$ cat src/rtl/lcd_bus_monitor.sv
// Passive monitor for a 4-bit HD44780-style LCD bus: registers the bus, validates strobes,
// follows the power-on nibble sequence, assembles bytes and tracks the DDRAM cursor.
module lcd_bus_monitor #(
   parameter int MIN_E_HIGH = 12
) (
   input  logic       clk,
   input  logic       rst,
   input  logic       sf_e,
   input  logic       e,
   input  logic       rs,
   input  logic       rw,
   input  logic [3:0] db,
   output logic       byte_valid,
   output logic [7:0] byte_out,
   output logic       byte_is_data,
   output logic [6:0] ddram_addr,
   output logic       init_done,
   output logic       proto_err
);

   typedef enum logic [1:0] {INIT, HI, LO} state_t;

   state_t     state, state_nxt;
   logic       e_q, rs_q, rw_q, sf_e_q;
   logic [3:0] db_q;
   logic [3:0] cnt;
   logic [1:0] idx, idx_nxt;
   logic [3:0] hi_nib, hi_nib_nxt;
   logic       hi_rs, hi_rs_nxt;
   logic       init_nxt, emit, err;
   logic       strobe, live, wide, accept;
   logic [3:0] expect_nib;

   function automatic logic [6:0] next_addr(input logic [6:0] addr, input logic [7:0] b,
                                            input logic is_data);
      logic [6:0] a;
      a = addr;
      if (is_data) begin
         if (addr == 7'h27)      a = 7'h40;
         else if (addr == 7'h67) a = 7'h00;
         else                    a = addr + 7'd1;
      end else if (b[7]) begin
         a = b[6:0];
      end else if (b == 8'h01 || b == 8'h02) begin
         a = 7'h00;
      end
      return a;
   endfunction

   // Strobe width includes the current e_q-high cycle, so cnt+1 is the true width.
   assign strobe     = e_q & ~e;
   assign live       = strobe & ~sf_e_q & ~rw_q;
   assign wide       = (int'(cnt) + 1) >= MIN_E_HIGH;
   assign accept     = live & wide;
   assign expect_nib = (idx == 2'd3) ? 4'h2 : 4'h3;

   // Input registers and e-high counter
   always_ff @(posedge clk or posedge rst) begin
      if (rst) begin
         e_q    <= 1'b0;
         rs_q   <= 1'b0;
         rw_q   <= 1'b0;
         sf_e_q <= 1'b0;
         db_q   <= 4'h0;
         cnt    <= 4'h0;
      end else begin
         e_q    <= e;
         rs_q   <= rs;
         rw_q   <= rw;
         sf_e_q <= sf_e;
         db_q   <= db;
         if (!e_q)             cnt <= 4'h0;
         else if (cnt != 4'hF) cnt <= cnt + 4'd1;
      end
   end

   always_comb begin
      state_nxt  = state;
      idx_nxt    = idx;
      hi_nib_nxt = hi_nib;
      hi_rs_nxt  = hi_rs;
      init_nxt   = init_done;
      emit       = 1'b0;
      err        = live & ~wide;
      if (accept) begin
         unique case (state)
            INIT: begin
               if (!rs_q && db_q == expect_nib) begin
                  idx_nxt = idx + 2'd1;
                  if (idx == 2'd3) begin
                     init_nxt  = 1'b1;
                     state_nxt = HI;
                  end
               end else begin
                  err     = 1'b1;
                  idx_nxt = (!rs_q && db_q == 4'h3) ? 2'd1 : 2'd0;
               end
            end
            HI: begin
               hi_nib_nxt = db_q;
               hi_rs_nxt  = rs_q;
               state_nxt  = LO;
            end
            LO: begin
               if (rs_q == hi_rs) emit = 1'b1;
               else               err  = 1'b1;
               state_nxt = HI;
            end
            default: state_nxt = INIT;
         endcase
      end
   end

   // FSM state and registered outputs
   always_ff @(posedge clk or posedge rst) begin
      if (rst) begin
         state        <= INIT;
         idx          <= 2'd0;
         hi_nib       <= 4'h0;
         hi_rs        <= 1'b0;
         init_done    <= 1'b0;
         byte_valid   <= 1'b0;
         proto_err    <= 1'b0;
         byte_out     <= 8'h00;
         byte_is_data <= 1'b0;
         ddram_addr   <= 7'h00;
      end else begin
         state      <= state_nxt;
         idx        <= idx_nxt;
         hi_nib     <= hi_nib_nxt;
         hi_rs      <= hi_rs_nxt;
         init_done  <= init_nxt;
         byte_valid <= emit;
         proto_err  <= err;
         if (emit) begin
            byte_out     <= {hi_nib, db_q};
            byte_is_data <= hi_rs;
            ddram_addr   <= next_addr(ddram_addr, {hi_nib, db_q}, hi_rs);
         end
      end
   end

endmodule
$ cat config.mk
export PLATFORM = asap7
export DESIGN_NAME = lcd_bus_monitor
export DESIGN_NICKNAME = d
export VERILOG_FILES = /design/src/rtl/lcd_bus_monitor.sv
export SDC_FILE = /design/constraint.sdc
export NUM_CORES = 1
export LEC_CHECK = 0
export ABC_AREA = 1
export BUFFER_PORTS_ARGS = -buffer_cell BUFx2_ASAP7_75t_R
export CAP_MARGIN = 20
export CORE_ASPECT_RATIO = 1.4
export CORE_MARGIN = 1.5
export CORE_UTILIZATION = 40
export CORNER = TC
export CTS_CLUSTER_DIAMETER = 10
export CTS_CLUSTER_SIZE = 30
export DETAILED_ROUTE_END_ITERATION = 10
export GPL_TIMING_DRIVEN = 1
export HOLD_SLACK_MARGIN = 3.0
export SLEW_MARGIN = 20
export SYNTH_ARGS = -nofsm -noshare
export SYNTH_HDL_FRONTEND = slang
export SYNTH_SLANG_ARGS = --single-unit
$ cat constraint.sdc
# times in ps, capacitances in fF
create_clock -name clk -period 430 [get_ports clk]
set_clock_uncertainty 15 [all_clocks]
set_input_delay 43 -clock clk [delete_from_list [all_inputs] [get_ports clk]]
set_output_delay 43 -clock clk [all_outputs]
set_load 3 [all_outputs]
==> results of run 1 <==
where the power goes:
group          internal, mW  switching (mW)  leakage [nW]  total, mW
Clock                0.0219          0.0384         0.784     0.0603
Sequential           0.0687         0.00204          6.11     0.0708
Combinational       0.00631         0.00985          21.0     0.0162
flip-flops by register name (all words and copies together) (netlist names), 2 cells and up:
signal and cells:
byte_out 8, cnt 4, db_q 4, ddram_addr 7
hi_nib 4, idx 2, state 2
synth_stat cells:
master / n
NAND2x2_ASAP7_75t_R: 1
XOR2x2_ASAP7_75t_R: 4
AOI211x1_ASAP7_75t_R: 1
INVx2_ASAP7_75t_R: 2
OAI21x1_ASAP7_75t_R: 19
NAND3x1_ASAP7_75t_R: 6
INVx1_ASAP7_75t_R: 40
XNOR2x2_ASAP7_75t_R: 1
OA21x2_ASAP7_75t_R: 3
OA211x2_ASAP7_75t_R: 1
BUFx3_ASAP7_75t_R: 1
DFFASRHQNx1_ASAP7_75t_R: 40
NOR2x1_ASAP7_75t_R: 23
TIEHIx1_ASAP7_75t_R: 1
OR3x1_ASAP7_75t_R: 3
INVx4_ASAP7_75t_R: 1
NAND3x2_ASAP7_75t_R: 1
BUFx6f_ASAP7_75t_R: 2
INVx3_ASAP7_75t_R: 1
AOI21x1_ASAP7_75t_R: 7
NOR3x1_ASAP7_75t_R: 1
NAND2x1_ASAP7_75t_R: 9
AND3x1_ASAP7_75t_R: 11
AOI22x1_ASAP7_75t_R: 3
AO21x1_ASAP7_75t_R: 21
AND2x2_ASAP7_75t_R: 8
NOR2x2_ASAP7_75t_R: 1
OR2x2_ASAP7_75t_R: 1
worst max path at each step:
stage / end / cells after the start
5_1_grt: ddram_addr[1] / 5
3_5_place_dp: ddram_addr[2] / 5
2_1_floorplan: ddram_addr[0] / 6
3_3_place_gp: ddram_addr[3] / 5
4_1_cts: ddram_addr[2] / 5
6_report: ddram_addr[2] / 5
per-stage QoR:
stage               util, %  power [mW]  hold slack (ps)  cell area, sq um
floorplan                 -     0.08292            17.62             32.54
global placement      48.21     0.08577            33.39             36.60
detailed placement    48.21     0.08593            33.50             36.60
CTS                   51.46      0.1489            5.219             39.06
global route          51.46      0.1527            5.174             39.06
finish                51.46      0.1472            3.782             39.06
final cells by class:
cell class | count | area share, %
clock buffer | 6 | 1.381
sequential | 40 | 38.82
clock inverter | 2 | 0.4479
timing repair buffer | 54 | 10.15
multi-input combinational | 125 | 33.86
tap | 76 | 5.674
inverter | 44 | 5.189
tie | 40 | 4.479
repair_timing:
| action | in CTS | in global routing |
|---|---|---|
| hold endpoints to repair | 9 | 0 |
| hold buffers | 24 | 0 |
| resized for setup | 0 | 0 |
layer usage:
layer	vias to the layer above	share of wire (%)	wire, microns
M7	-	0	0
M6	0	0	0
M5	0	4.1	22
M4	25	4.8	26
M3	67	56	305
M1	825	-	-
M2	1131	35	188
logic make-up (layout without fill, tap and decap cells):
logic type,after synthesis,in the layout,share of synthesized area (%)
flops,40,40,49.17
xor+xnor,5,5,2.600
other cells,1,40,0.1418
buf+inv,47,106,7.801
simple gates,65,65,21.13
compound gates,55,55,19.15
==> flow_metrics.py, run 1 <==
metrics = {
    "worst_setup_path": {
        "worstRegToRegCells": 5,
        "cp-start-kind": "flop",
        "crit_path_max_incr_delay_ps": 87,
        "critical_path_data_arrival_time_ps": 354,
        "crit_path_cell_trace": "INVx1 > NOR2x1 > NAND3x1 > OR2x2 > OAI21x1",
        "timing.critical_path.slowest_stage_cell": "NAND3x1_ASAP7_75t_R",
        "criticalPathCategory": "flop to flop",
        "timing.critical_path.required_ps": 468,
        "rr_endpoint": "ddram_addr[2]",
        "critical_path.startpoint": "state[0]",
        "cp_max_fo": 17,
        "critical_path.reg2reg.startpoint": "state[0]",
        "kind_of_capture_point_of_the_worst_setup_path": "flop",
        "r2r_setup_slack_ps": 114,
        "crit_buf_inv": 1,
        "critPathTopFamily": "simple AND/OR/NAND/NOR gates",
    },
    "hold_path": {
        "timing.hold.worst.class": "input pin to asynchronous set/reset pin",
    },
    "cts": {
        "clock-root-buffer": "BUFx2_ASAP7_75t_R",
        "reg_clk_slew_reported_paths_ps": 41,
        "cts.sinks": 40,
        "clock_latency_late_sink_ps": 57,
        "cts_made_buffers": 5,
        "cts_tree": "done",
        "cts_max_path_bufs": 2,
        "cts_max_level": 2,
        "cts_post_setup_buffers_inserted": 0,
    },
    "sta": {
        "tightest_slew_ps": 166.3,
        "finalMaxSlewViolations": 0,
        "setup_violations": 0,
        "setup-tns-final_ps": 0,
        "fmax_mhz": 3161,
        "period_utilisation_layout_pct": 73.57,
        "timing_hold_violations_final": 0,
        "grt_setup_unrepaired": "false",
        "slew_headroom_pct": 48.04,
        "post-route-min-period_ps": 316.4,
        "layout_setup_ws_ps": 113.6,
    },
    "final_layout": {
        "highest_count_cells_in_the_layout_ignoring_fill_and_taps": "BUFx2_ASAP7_75t_R, INVx1_ASAP7_75t_R, DFFASRHQNx1_ASAP7_75t_R, TIEHIx1_ASAP7_75t_R, NOR2x1_ASAP7_75t_R",
        "flow.area_growth_from_synthesis_pct": 26.67,
        "total_area_of_multi_input_combinational_cells_sq_um": 13.22,
        "antenna_cells": 0,
        "drive_gt1_share_pct": 27.97,
        "finish.net_count": 320,
        "num-fill-cells": 426,
        "post_layout_nonfiller_instances": 387,
        "layout_commonest_cell": "BUFx2_ASAP7_75t_R",
        "area.sequential_sq_um": 15.16,
    },
    "placed_design": {
        "numPlacedInstances": 355,
        "post-place-ws_ps": 120.6,
        "io_buffer_count": 28,
        "globalplace.congestion": 0.5254,
        "dp_hpwl_microns": 414.6,
    },
    "synthesis": {
        "synth.yosys.seq_area_share_pct": 49.17,
        "number_of_standard_cells_after_synthesis": 213,
        "synth.lib_cells_used.distinct": 28,
        "synth-seq-cells": 40,
        "syn_avg_cell_area_sq_um": 0.1448,
        "ys_top_cells_by_area": "DFFASRHQNx1_ASAP7_75t_R, OAI21x1_ASAP7_75t_R, NOR2x1_ASAP7_75t_R, AO21x1_ASAP7_75t_R, INVx1_ASAP7_75t_R",
        "syn_area_sq_um": 30.84,
        "most_area_hungry_cell_type_in_the_yosys_netlist": "DFFASRHQNx1_ASAP7_75t_R",
        "synthesis.yosys.warnings": 1,
        "synthDominantCellAreaShare_pct": 49.17,
    },
    "drt": {
        "vias": 2048,
        "drt-vias-per-instance": 5.292,
        "drt_pass1_iterations": 4,
        "postRouteAntennaNets": 0,
        "routedWlPerCell_microns": 1.398,
        "drc_errors": 0,
        "routed_wl_microns": 541,
        "violation_count_after_the_first_detailed_routing_iteration": 25,
    },
    "pwr": {
        "peak_ir_drop_on_the_vdd_network_mv": 1.551,
        "cellLeakagePower_nw": 27.85,
        "powerDensity_nw_per_um2": 3770,
    },
    "floorplan": {
        "pin_count": 29,
        "dieArea_sq_um": 139.5,
        "chipHeight_microns": 13.39,
        "initial_utilization_pct": 40.63,
        "floorplan.die.width_microns": 10.42,
        "core_region_area_sq_um": 75.90,
        "placement_rows": 38,
    },
    "flow_run": {
        "max_cap_viol_count": 0,
    },
    "grt": {
        "m2_capacity_usage_during_global_routing_pct": 9.328,
        "grt_pass1_wl_microns": 896,
        "global_route.usage.m3_pct": 11.26,
        "grtUsagem4_pct": 1.691,
        "grt_util_all_layers_pct": 5.043,
        "grt_remaining_overflow": 0,
        "first_global_vias": 1923,
        "grt_start_max_net_pins": 22,
        "grt.busiest_layer": "M3",
    },
    "run_status": {
        "result_of_the_run": "finished clean",
    },
}
Power figures use the tool's default switching activity.
==> run 2, diff against run 1 <==
==> constraint.sdc (replaced) <==
# times in ps, capacitances in fF
create_clock -name clk -period 260 [get_ports clk]
set_clock_uncertainty 15 [all_clocks]
set_input_delay 26 -clock clk [delete_from_list [all_inputs] [get_ports clk]]
set_output_delay 26 -clock clk [all_outputs]
set_load 3 [all_outputs]
==> flow_metrics.py, run 2 (synthesis results as in run 1) <==
metrics = {
    "run_status": {
        "result_of_the_run": "finished clean",
    },
    "floorplan": {
        "placement_rows": 38,
        "initial_utilization_pct": 40.63,
        "core_region_area_sq_um": 75.90,
        "dieArea_sq_um": 139.5,
        "pin_count": 29,
        "chipHeight_microns": 13.39,
        "floorplan.die.width_microns": 10.42,
    },
    "worst_setup_path": {
        "crit_path_cell_trace": "NOR2x2 > OAI21x1 > NOR2x1 > BUFx6f > NAND3x2 > BUFx6f > NOR2x1 > AO21x1",
        "critical_path_data_arrival_time_ps": 293,
        "timing.critical_path.required_ps": 296,
        "timing.critical_path.slowest_stage_cell": "DFFASRHQNx1_ASAP7_75t_R",
        "crit_path_max_incr_delay_ps": 72,
        "cp-start-kind": "flop",
        "cp_max_fo": 9,
        "r2r_setup_slack_ps": 2,
        "criticalPathCategory": "flop to flop",
        "kind_of_capture_point_of_the_worst_setup_path": "flop",
    },
    "cts": {
        "cts_made_buffers": 5,
        "cts_tree": "done",
        "reg_clk_slew_reported_paths_ps": 33,
        "cts.sinks": 40,
        "clock-root-buffer": "BUFx2_ASAP7_75t_R",
        "clock_latency_late_sink_ps": 53,
        "cts_max_path_bufs": 2,
        "cts_max_level": 2,
    },
    "final_layout": {
        "highest_count_cells_in_the_layout_ignoring_fill_and_taps": "BUFx2_ASAP7_75t_R, DFFASRHQNx1_ASAP7_75t_R, TIEHIx1_ASAP7_75t_R",
        "num-fill-cells": 437,
        "finish.net_count": 359,
        "top_register": "byte_out",
        "largest_register_ffs": 8,
        "largestRegisters": "byte_out (8), ddram_addr (7)",
        "layout_commonest_cell": "BUFx2_ASAP7_75t_R",
        "flow.area_growth_from_synthesis_pct": 38.11,
        "post_layout_nonfiller_instances": 425,
        "antenna_cells": 0,
        "drive_gt1_share_pct": 36.68,
    },
    "pwr": {
        "cellLeakagePower_nw": 34.78,
        "power.switching_fraction_pct": 31.29,
        "report.power.total_mw": 0.2459,
        "seq_power_share_pct": 47.4,
        "p_sw_mw": 0.07695,
        "share_clk_of_total_power_pct": 38.7,
        "p_comb_share_pct": 13.9,
        "powerDensity_nw_per_um2": 5775,
        "cellInternalPower_mw": 0.1689,
        "peak_ir_drop_on_the_vdd_network_mv": 1.883,
    },
    "placed_design": {
        "io_buffer_count": 28,
        "post-place-ws_ps": 1.627,
        "numPlacedInstances": 372,
        "dp_hpwl_microns": 447.9,
        "globalplace.congestion": 0.5259,
    },
    "sta": {
        "setup-tns-final_ps": 0,
        "finalMaxSlewViolations": 0,
        "period_utilisation_layout_pct": 99.05,
        "holdWs_ps": 9.989,
        "grt_setup_unrepaired": "true",
        "tightest_slew_ps": 117.9,
        "setup_violations": 0,
        "fmax_mhz": 3883,
        "post-route-min-period_ps": 257.5,
        "layout_setup_ws_ps": 2.471,
        "slew_headroom_pct": 63.15,
        "timing_hold_violations_final": 0,
    },
    "drt": {
        "drt-vias-per-instance": 5.268,
        "routedWlPerCell_microns": 1.384,
        "violation_count_after_the_first_detailed_routing_iteration": 47,
        "drt_pass1_iterations": 3,
        "postRouteAntennaNets": 0,
        "drc_errors": 0,
        "vias": 2239,
        "routed_wl_microns": 588,
    },
    "flow_run": {
        "max_cap_viol_count": 0,
    },
    "grt": {
        "grt_pass1_wl_mm": 1.004,
        "first_global_vias": 2243,
        "grt_start_max_net_pins": 41,
        "grt_util_all_layers_pct": 5.558,
        "grt_remaining_overflow": 0,
    },
    "hold_path": {
        "timing.hold.worst.class": "input pin to asynchronous set/reset pin",
    },
}
==> run 2: cell types whose count changed in the layout (fill, tap and decap cells not counted), moves of 2 or more <==
cell                delta
BUFx2_ASAP7_75t_R     +10
BUFx3_ASAP7_75t_R     +26
BUFx6f_ASAP7_75t_R     +4
INVx4_ASAP7_75t_R      -2
==> run 2: power groups by stage <==
stage | registers, mW | clock network [mW] | logic (mW)
finish | 0.117 | 0.0951 | 0.0343
global route | 0.117 | 0.104 | 0.0366
CTS | 0.117 | 0.0972 | 0.0321
detailed placement | 0.121 | 0 | 0.0231
global placement | 0.121 | 0 | 0.0230
floorplan | 0.121 | 0 | 0.0162
==> run 2: repair_timing <==
action                                  CTS  global route
gates resized for setup                   1             3
hold buffers                             32             1
hold endpoints to repair                 49             1
setup buffers                             2            11
endpoints found under the setup margin   10            23
pin swaps                                 0             5
==> run 2: cell type report <==
| type | instances | area (sq um) | share of cell area, % |
|---|---|---|---|
| clock buffers | 7 | 0.6415 | 1.506 |
| inverters | 44 | 2.041 | 4.793 |
| multi-input cells | 125 | 13.30 | 31.22 |
| flip-flops and latches | 40 | 15.16 | 35.60 |
| well taps | 76 | 2.216 | 5.204 |
| tie cells | 40 | 1.750 | 4.108 |
| repair buffers | 93 | 7.480 | 17.56 |
==> run 2: worst paths after layout <==
kind | from | end | depth (start not counted)
min in group clk | rs | rs_q | 5
hold / removal | rst | db_q[2] | 4
max in group asynchronous | rst | byte_out[0] | 4
hold reg to reg | init_done | init_done | 2
setup / recovery | cnt[0] | byte_out[5] | 8
setup reg to reg | cnt[0] | byte_out[5] | 8
==> run 2: through the flow <==
step                      cell area (sq um)  utilization (%)
after floorplan                       32.60                -
after global placement                38.20            50.33
after detailed placement              38.20            50.33
after CTS                             41.36            54.49
after global routing                  42.59            56.11
final                                 42.59            56.11
==> run 2: per-layer routing <==
metal	part of all wire, %	routed length (microns)	GRT usage, %
M7	0	0	0
M6	0	0	0
M5	3.1	18	1.796
M4	4.1	24	1.519
M3	59	349	13.39
M2	33	195	9.943
==> run 2: critical path: cells and delay by family (launching register included) <==
family / cells / cell delay (ps)
and+or+nand+nor: 4 / 72
DFF: 1 / 72
buffers and inverters: 2 / 53
AOI/OAI and AO/OA: 2 / 41
==> run 3, diff against run 2 <==
--- a/config.mk
+++ b/config.mk
@@ -5,7 +5,7 @@
 export SDC_FILE = /design/constraint.sdc
 export NUM_CORES = 1
 export LEC_CHECK = 0
-export ABC_AREA = 1
+export ABC_AREA = 0
 export BUFFER_PORTS_ARGS = -buffer_cell BUFx2_ASAP7_75t_R
 export CAP_MARGIN = 20
 export CORE_ASPECT_RATIO = 1.4
@@ -17,7 +17,6 @@
 export DETAILED_ROUTE_END_ITERATION = 10
 export GPL_TIMING_DRIVEN = 1
 export HOLD_SLACK_MARGIN = 3.0
-export SLEW_MARGIN = 20
 export SYNTH_ARGS = -nofsm -noshare
 export SYNTH_HDL_FRONTEND = slang
 export SYNTH_SLANG_ARGS = --single-unit
==> flow_metrics.py, run 3 <==
metrics = {
    "run_status": {
        "result_of_the_run": "finished with violations",
        "violated_checks": "negative setup slack",
    },
    "drt": {
        "routed_wl_microns": 628,
        "violation_count_after_the_first_detailed_routing_iteration": 54,
        "routedWlPerCell_microns": 1.457,
        "drt_pass1_iterations": 3,
        "vias": 2364,
        "drt-vias-per-instance": 5.485,
        "drc_errors": 0,
        "postRouteAntennaNets": 0,
    },
    "worst_setup_path": {
        "critPathTopFamily": "simple AND/OR/NAND/NOR gates",
        "criticalPathCategory": "flop to flop",
        "crit_buf_inv": 1,
        "critical_path.reg2reg.startpoint": "e_q",
        "cp_max_fo": 10,
        "r2r_setup_slack_ps": -30,
        "kind_of_capture_point_of_the_worst_setup_path": "flop",
        "crit_path_max_incr_delay_ps": 66,
        "critical_path_data_arrival_time_ps": 314,
        "worstRegToRegCells": 6,
        "timing.critical_path.slowest_stage_cell": "DFFASRHQNx1_ASAP7_75t_R",
        "crit_path_cell_trace": "OR2x2 > OR5x1 > OR4x1 > BUFx6f > OA21x2 > NOR2x2",
        "cp-start-kind": "flop",
        "rr_endpoint": "ddram_addr[6]",
        "timing.critical_path.required_ps": 283,
    },
    "grt": {
        "grt_util_all_layers_pct": 5.785,
        "first_global_vias": 2309,
        "grt_remaining_overflow": 0,
        "grt_start_max_net_pins": 41,
        "grt_pass1_wl_mm": 1.029,
    },
    "sta": {
        "finalMaxSlewViolations": 0,
        "grt_setup_unrepaired": "true",
        "slew_headroom_pct": 57.71,
        "period_utilisation_layout_pct": 111.6,
        "tightest_slew_ps": 135.3,
        "layout_setup_ws_ps": -30.15,
        "timing_hold_violations_final": 0,
        "setup_violations": 22,
        "post-route-min-period_ps": 290.1,
        "fmax_mhz": 3447,
    },
    "floorplan": {
        "core_region_area_sq_um": 73.37,
        "floorplan.die.width_microns": 10.36,
        "chipHeight_microns": 13.31,
        "dieArea_sq_um": 137.9,
        "pin_count": 29,
        "initial_utilization_pct": 41.39,
        "placement_rows": 37,
    },
    "cts": {
        "cts_max_path_bufs": 2,
        "clock-root-buffer": "BUFx2_ASAP7_75t_R",
        "cts_max_level": 2,
        "cts.sinks": 40,
        "clock_latency_late_sink_ps": 55,
        "reg_clk_slew_reported_paths_ps": 35,
        "cts_tree": "done",
        "cts_made_buffers": 5,
    },
    "final_layout": {
        "largestRegisters": "byte_out (8), ddram_addr (7)",
        "flow.area_growth_from_synthesis_pct": 43.98,
        "largest_register_ffs": 8,
        "layout_commonest_cell": "BUFx2_ASAP7_75t_R",
        "antenna_cells": 0,
        "num-fill-cells": 409,
        "finish.net_count": 366,
        "highest_count_cells_in_the_layout_ignoring_fill_and_taps": "BUFx2_ASAP7_75t_R, BUFx3_ASAP7_75t_R, DFFASRHQNx1_ASAP7_75t_R, TIEHIx1_ASAP7_75t_R, INVx1_ASAP7_75t_R",
        "drive_gt1_share_pct": 45.10,
        "top_register": "byte_out",
        "finalInstanceArea_sq_um": 43.73,
    },
    "pwr": {
        "report.power.total_mw": 0.3175,
        "peak_ir_drop_on_the_vdd_network_mv": 2.506,
        "cellLeakagePower_nw": 35.49,
        "powerDensity_nw_per_um2": 7261,
    },
    "synthesis": {
        "synthesis.yosys.warnings": 1,
        "ys_top_cells_by_area": "DFFASRHQNx1_ASAP7_75t_R, OA21x2_ASAP7_75t_R, NAND2x1_ASAP7_75t_R, INVx1_ASAP7_75t_R, OR3x1_ASAP7_75t_R",
        "ys.flop_type": "DFFASRHQNx1_ASAP7_75t_R",
        "synth_async_sr_flop_share_pct": 100.0,
        "most_area_hungry_cell_type_in_the_yosys_netlist": "DFFASRHQNx1_ASAP7_75t_R",
        "synth-seq-cells": 40,
        "post_synth_most_frequent_cells": "DFFASRHQNx1_ASAP7_75t_R, INVx1_ASAP7_75t_R, OA21x2_ASAP7_75t_R",
        "syn_avg_cell_area_sq_um": 0.1460,
        "syn_area_sq_um": 30.37,
        "synthDominantCellAreaShare_pct": 49.93,
        "most_used_standard_cell_by_instance_count_after_synthesis": "DFFASRHQNx1_ASAP7_75t_R",
        "number_of_standard_cells_after_synthesis": 208,
        "synth.lib_cells_used.distinct": 27,
        "synth.yosys.seq_area_share_pct": 49.93,
    },
    "flow_run": {
        "max_cap_viol_count": 0,
    },
    "placed_design": {
        "placed_area_sq_um": 38.94,
        "io_buffer_count": 28,
        "dp_hpwl_microns": 463.1,
        "globalplace.congestion": 0.5048,
    },
    "hold_path": {
        "timing.hold.worst.class": "input pin to asynchronous set/reset pin",
    },
}
[run 3: cell count changes in the layout (fill, tap and decap cells not counted), moves of 7 or more]
cell and change:
INVx1_ASAP7_75t_R -7, NAND2x1_ASAP7_75t_R +10, AND2x2_ASAP7_75t_R -7, OA21x2_ASAP7_75t_R +20, OR3x1_ASAP7_75t_R +12, OAI21x1_ASAP7_75t_R -11, AO21x1_ASAP7_75t_R -10, NOR2x1_ASAP7_75t_R -15
BUFx3_ASAP7_75t_R +19, AND3x1_ASAP7_75t_R -9
[run 3: repair_timing]
item	4_1_cts	5_1_grt
hold endpoints to repair	49	1
gates resized for setup	3	2
gates cloned	1	0
setup endpoints to repair	20	24
pin swaps	6	7
hold buffers	32	1
setup buffers	3	10
[run 3: power by group]
group / total (mW) / leakage, nW / switching (mW) / internal [mW]
combinational: 0.0598 / 27.6 / 0.0297 / 0.0300
clock: 0.123 / 1.19 / 0.0590 / 0.0644
sequential: 0.134 / 6.72 / 0.00371 / 0.131
[run 3: metal layers]
metal | wire length (microns) | global-route usage (%)
M6 | 0 | 0
M5 | 27 | 2.340
M2 | 210 | 10.06
M7 | 0 | 0
M4 | 31 | 1.670
M3 | 359 | 13.76
[run 3: logic make-up (layout without fill, tap and decap cells)]
kind of cell	after synthesis	in the layout	share of synthesized area, %
simple gates	65	65	19.97
xor+xnor	5	5	2.640
buf+inv	41	151	7.249
flops	40	40	49.93
compound gates	56	56	20.07
other cells	1	40	0.1440
[run 3: final cells by class]
type | count | area, sq um | share of cell area, %
inverter | 32 | 1.400 | 3.201
clock buffer | 8 | 0.9477 | 2.167
multi-input combinational | 126 | 13.34 | 30.51
tap | 74 | 2.158 | 4.935
sequential | 40 | 15.16 | 34.68
tie | 40 | 1.750 | 4.001
timing repair buffer | 111 | 8.967 | 20.51
[run 3: worst min-delay path: stages]
cell	delay, ps
BUFx2_ASAP7_75t_R	15
BUFx2_ASAP7_75t_R	17
INVx1_ASAP7_75t_R	7
BUFx3_ASAP7_75t_R	46
[run 3: how the worst max path moves through the flow]
| stage | cells past startpoint | to | startpoint | slack (ps) |
|---|---|---|---|---|
| 6_report | 6 | ddram_addr[6] | e_q | -30 |
| 5_1_grt | 6 | ddram_addr[6] | e_q | -37 |
| 4_1_cts | 6 | ddram_addr[6] | cnt[0] | -39 |
| 3_5_place_dp | 6 | ddram_addr[6] | e_q | -33 |
| 3_3_place_gp | 6 | ddram_addr[6] | e_q | -31 |
| 2_1_floorplan | 7 | ddram_addr[6] | e_q | -45 |
[run 3: metrics by stage]
stage               TNS [ps]  worst slack [ps]  hold slack [ps]  util [%]  std cells
finish                -333.7            -30.15           0.9733     59.60        431
global route          -498.8            -37.33            6.229     59.60        431
CTS                   -352.1            -39.37            3.251     58.15        420
detailed placement    -292.8            -32.99            16.49     53.08        376
global placement      -258.5            -30.97            16.42     53.08        376
floorplan             -427.9            -44.80           0.6239         -        247
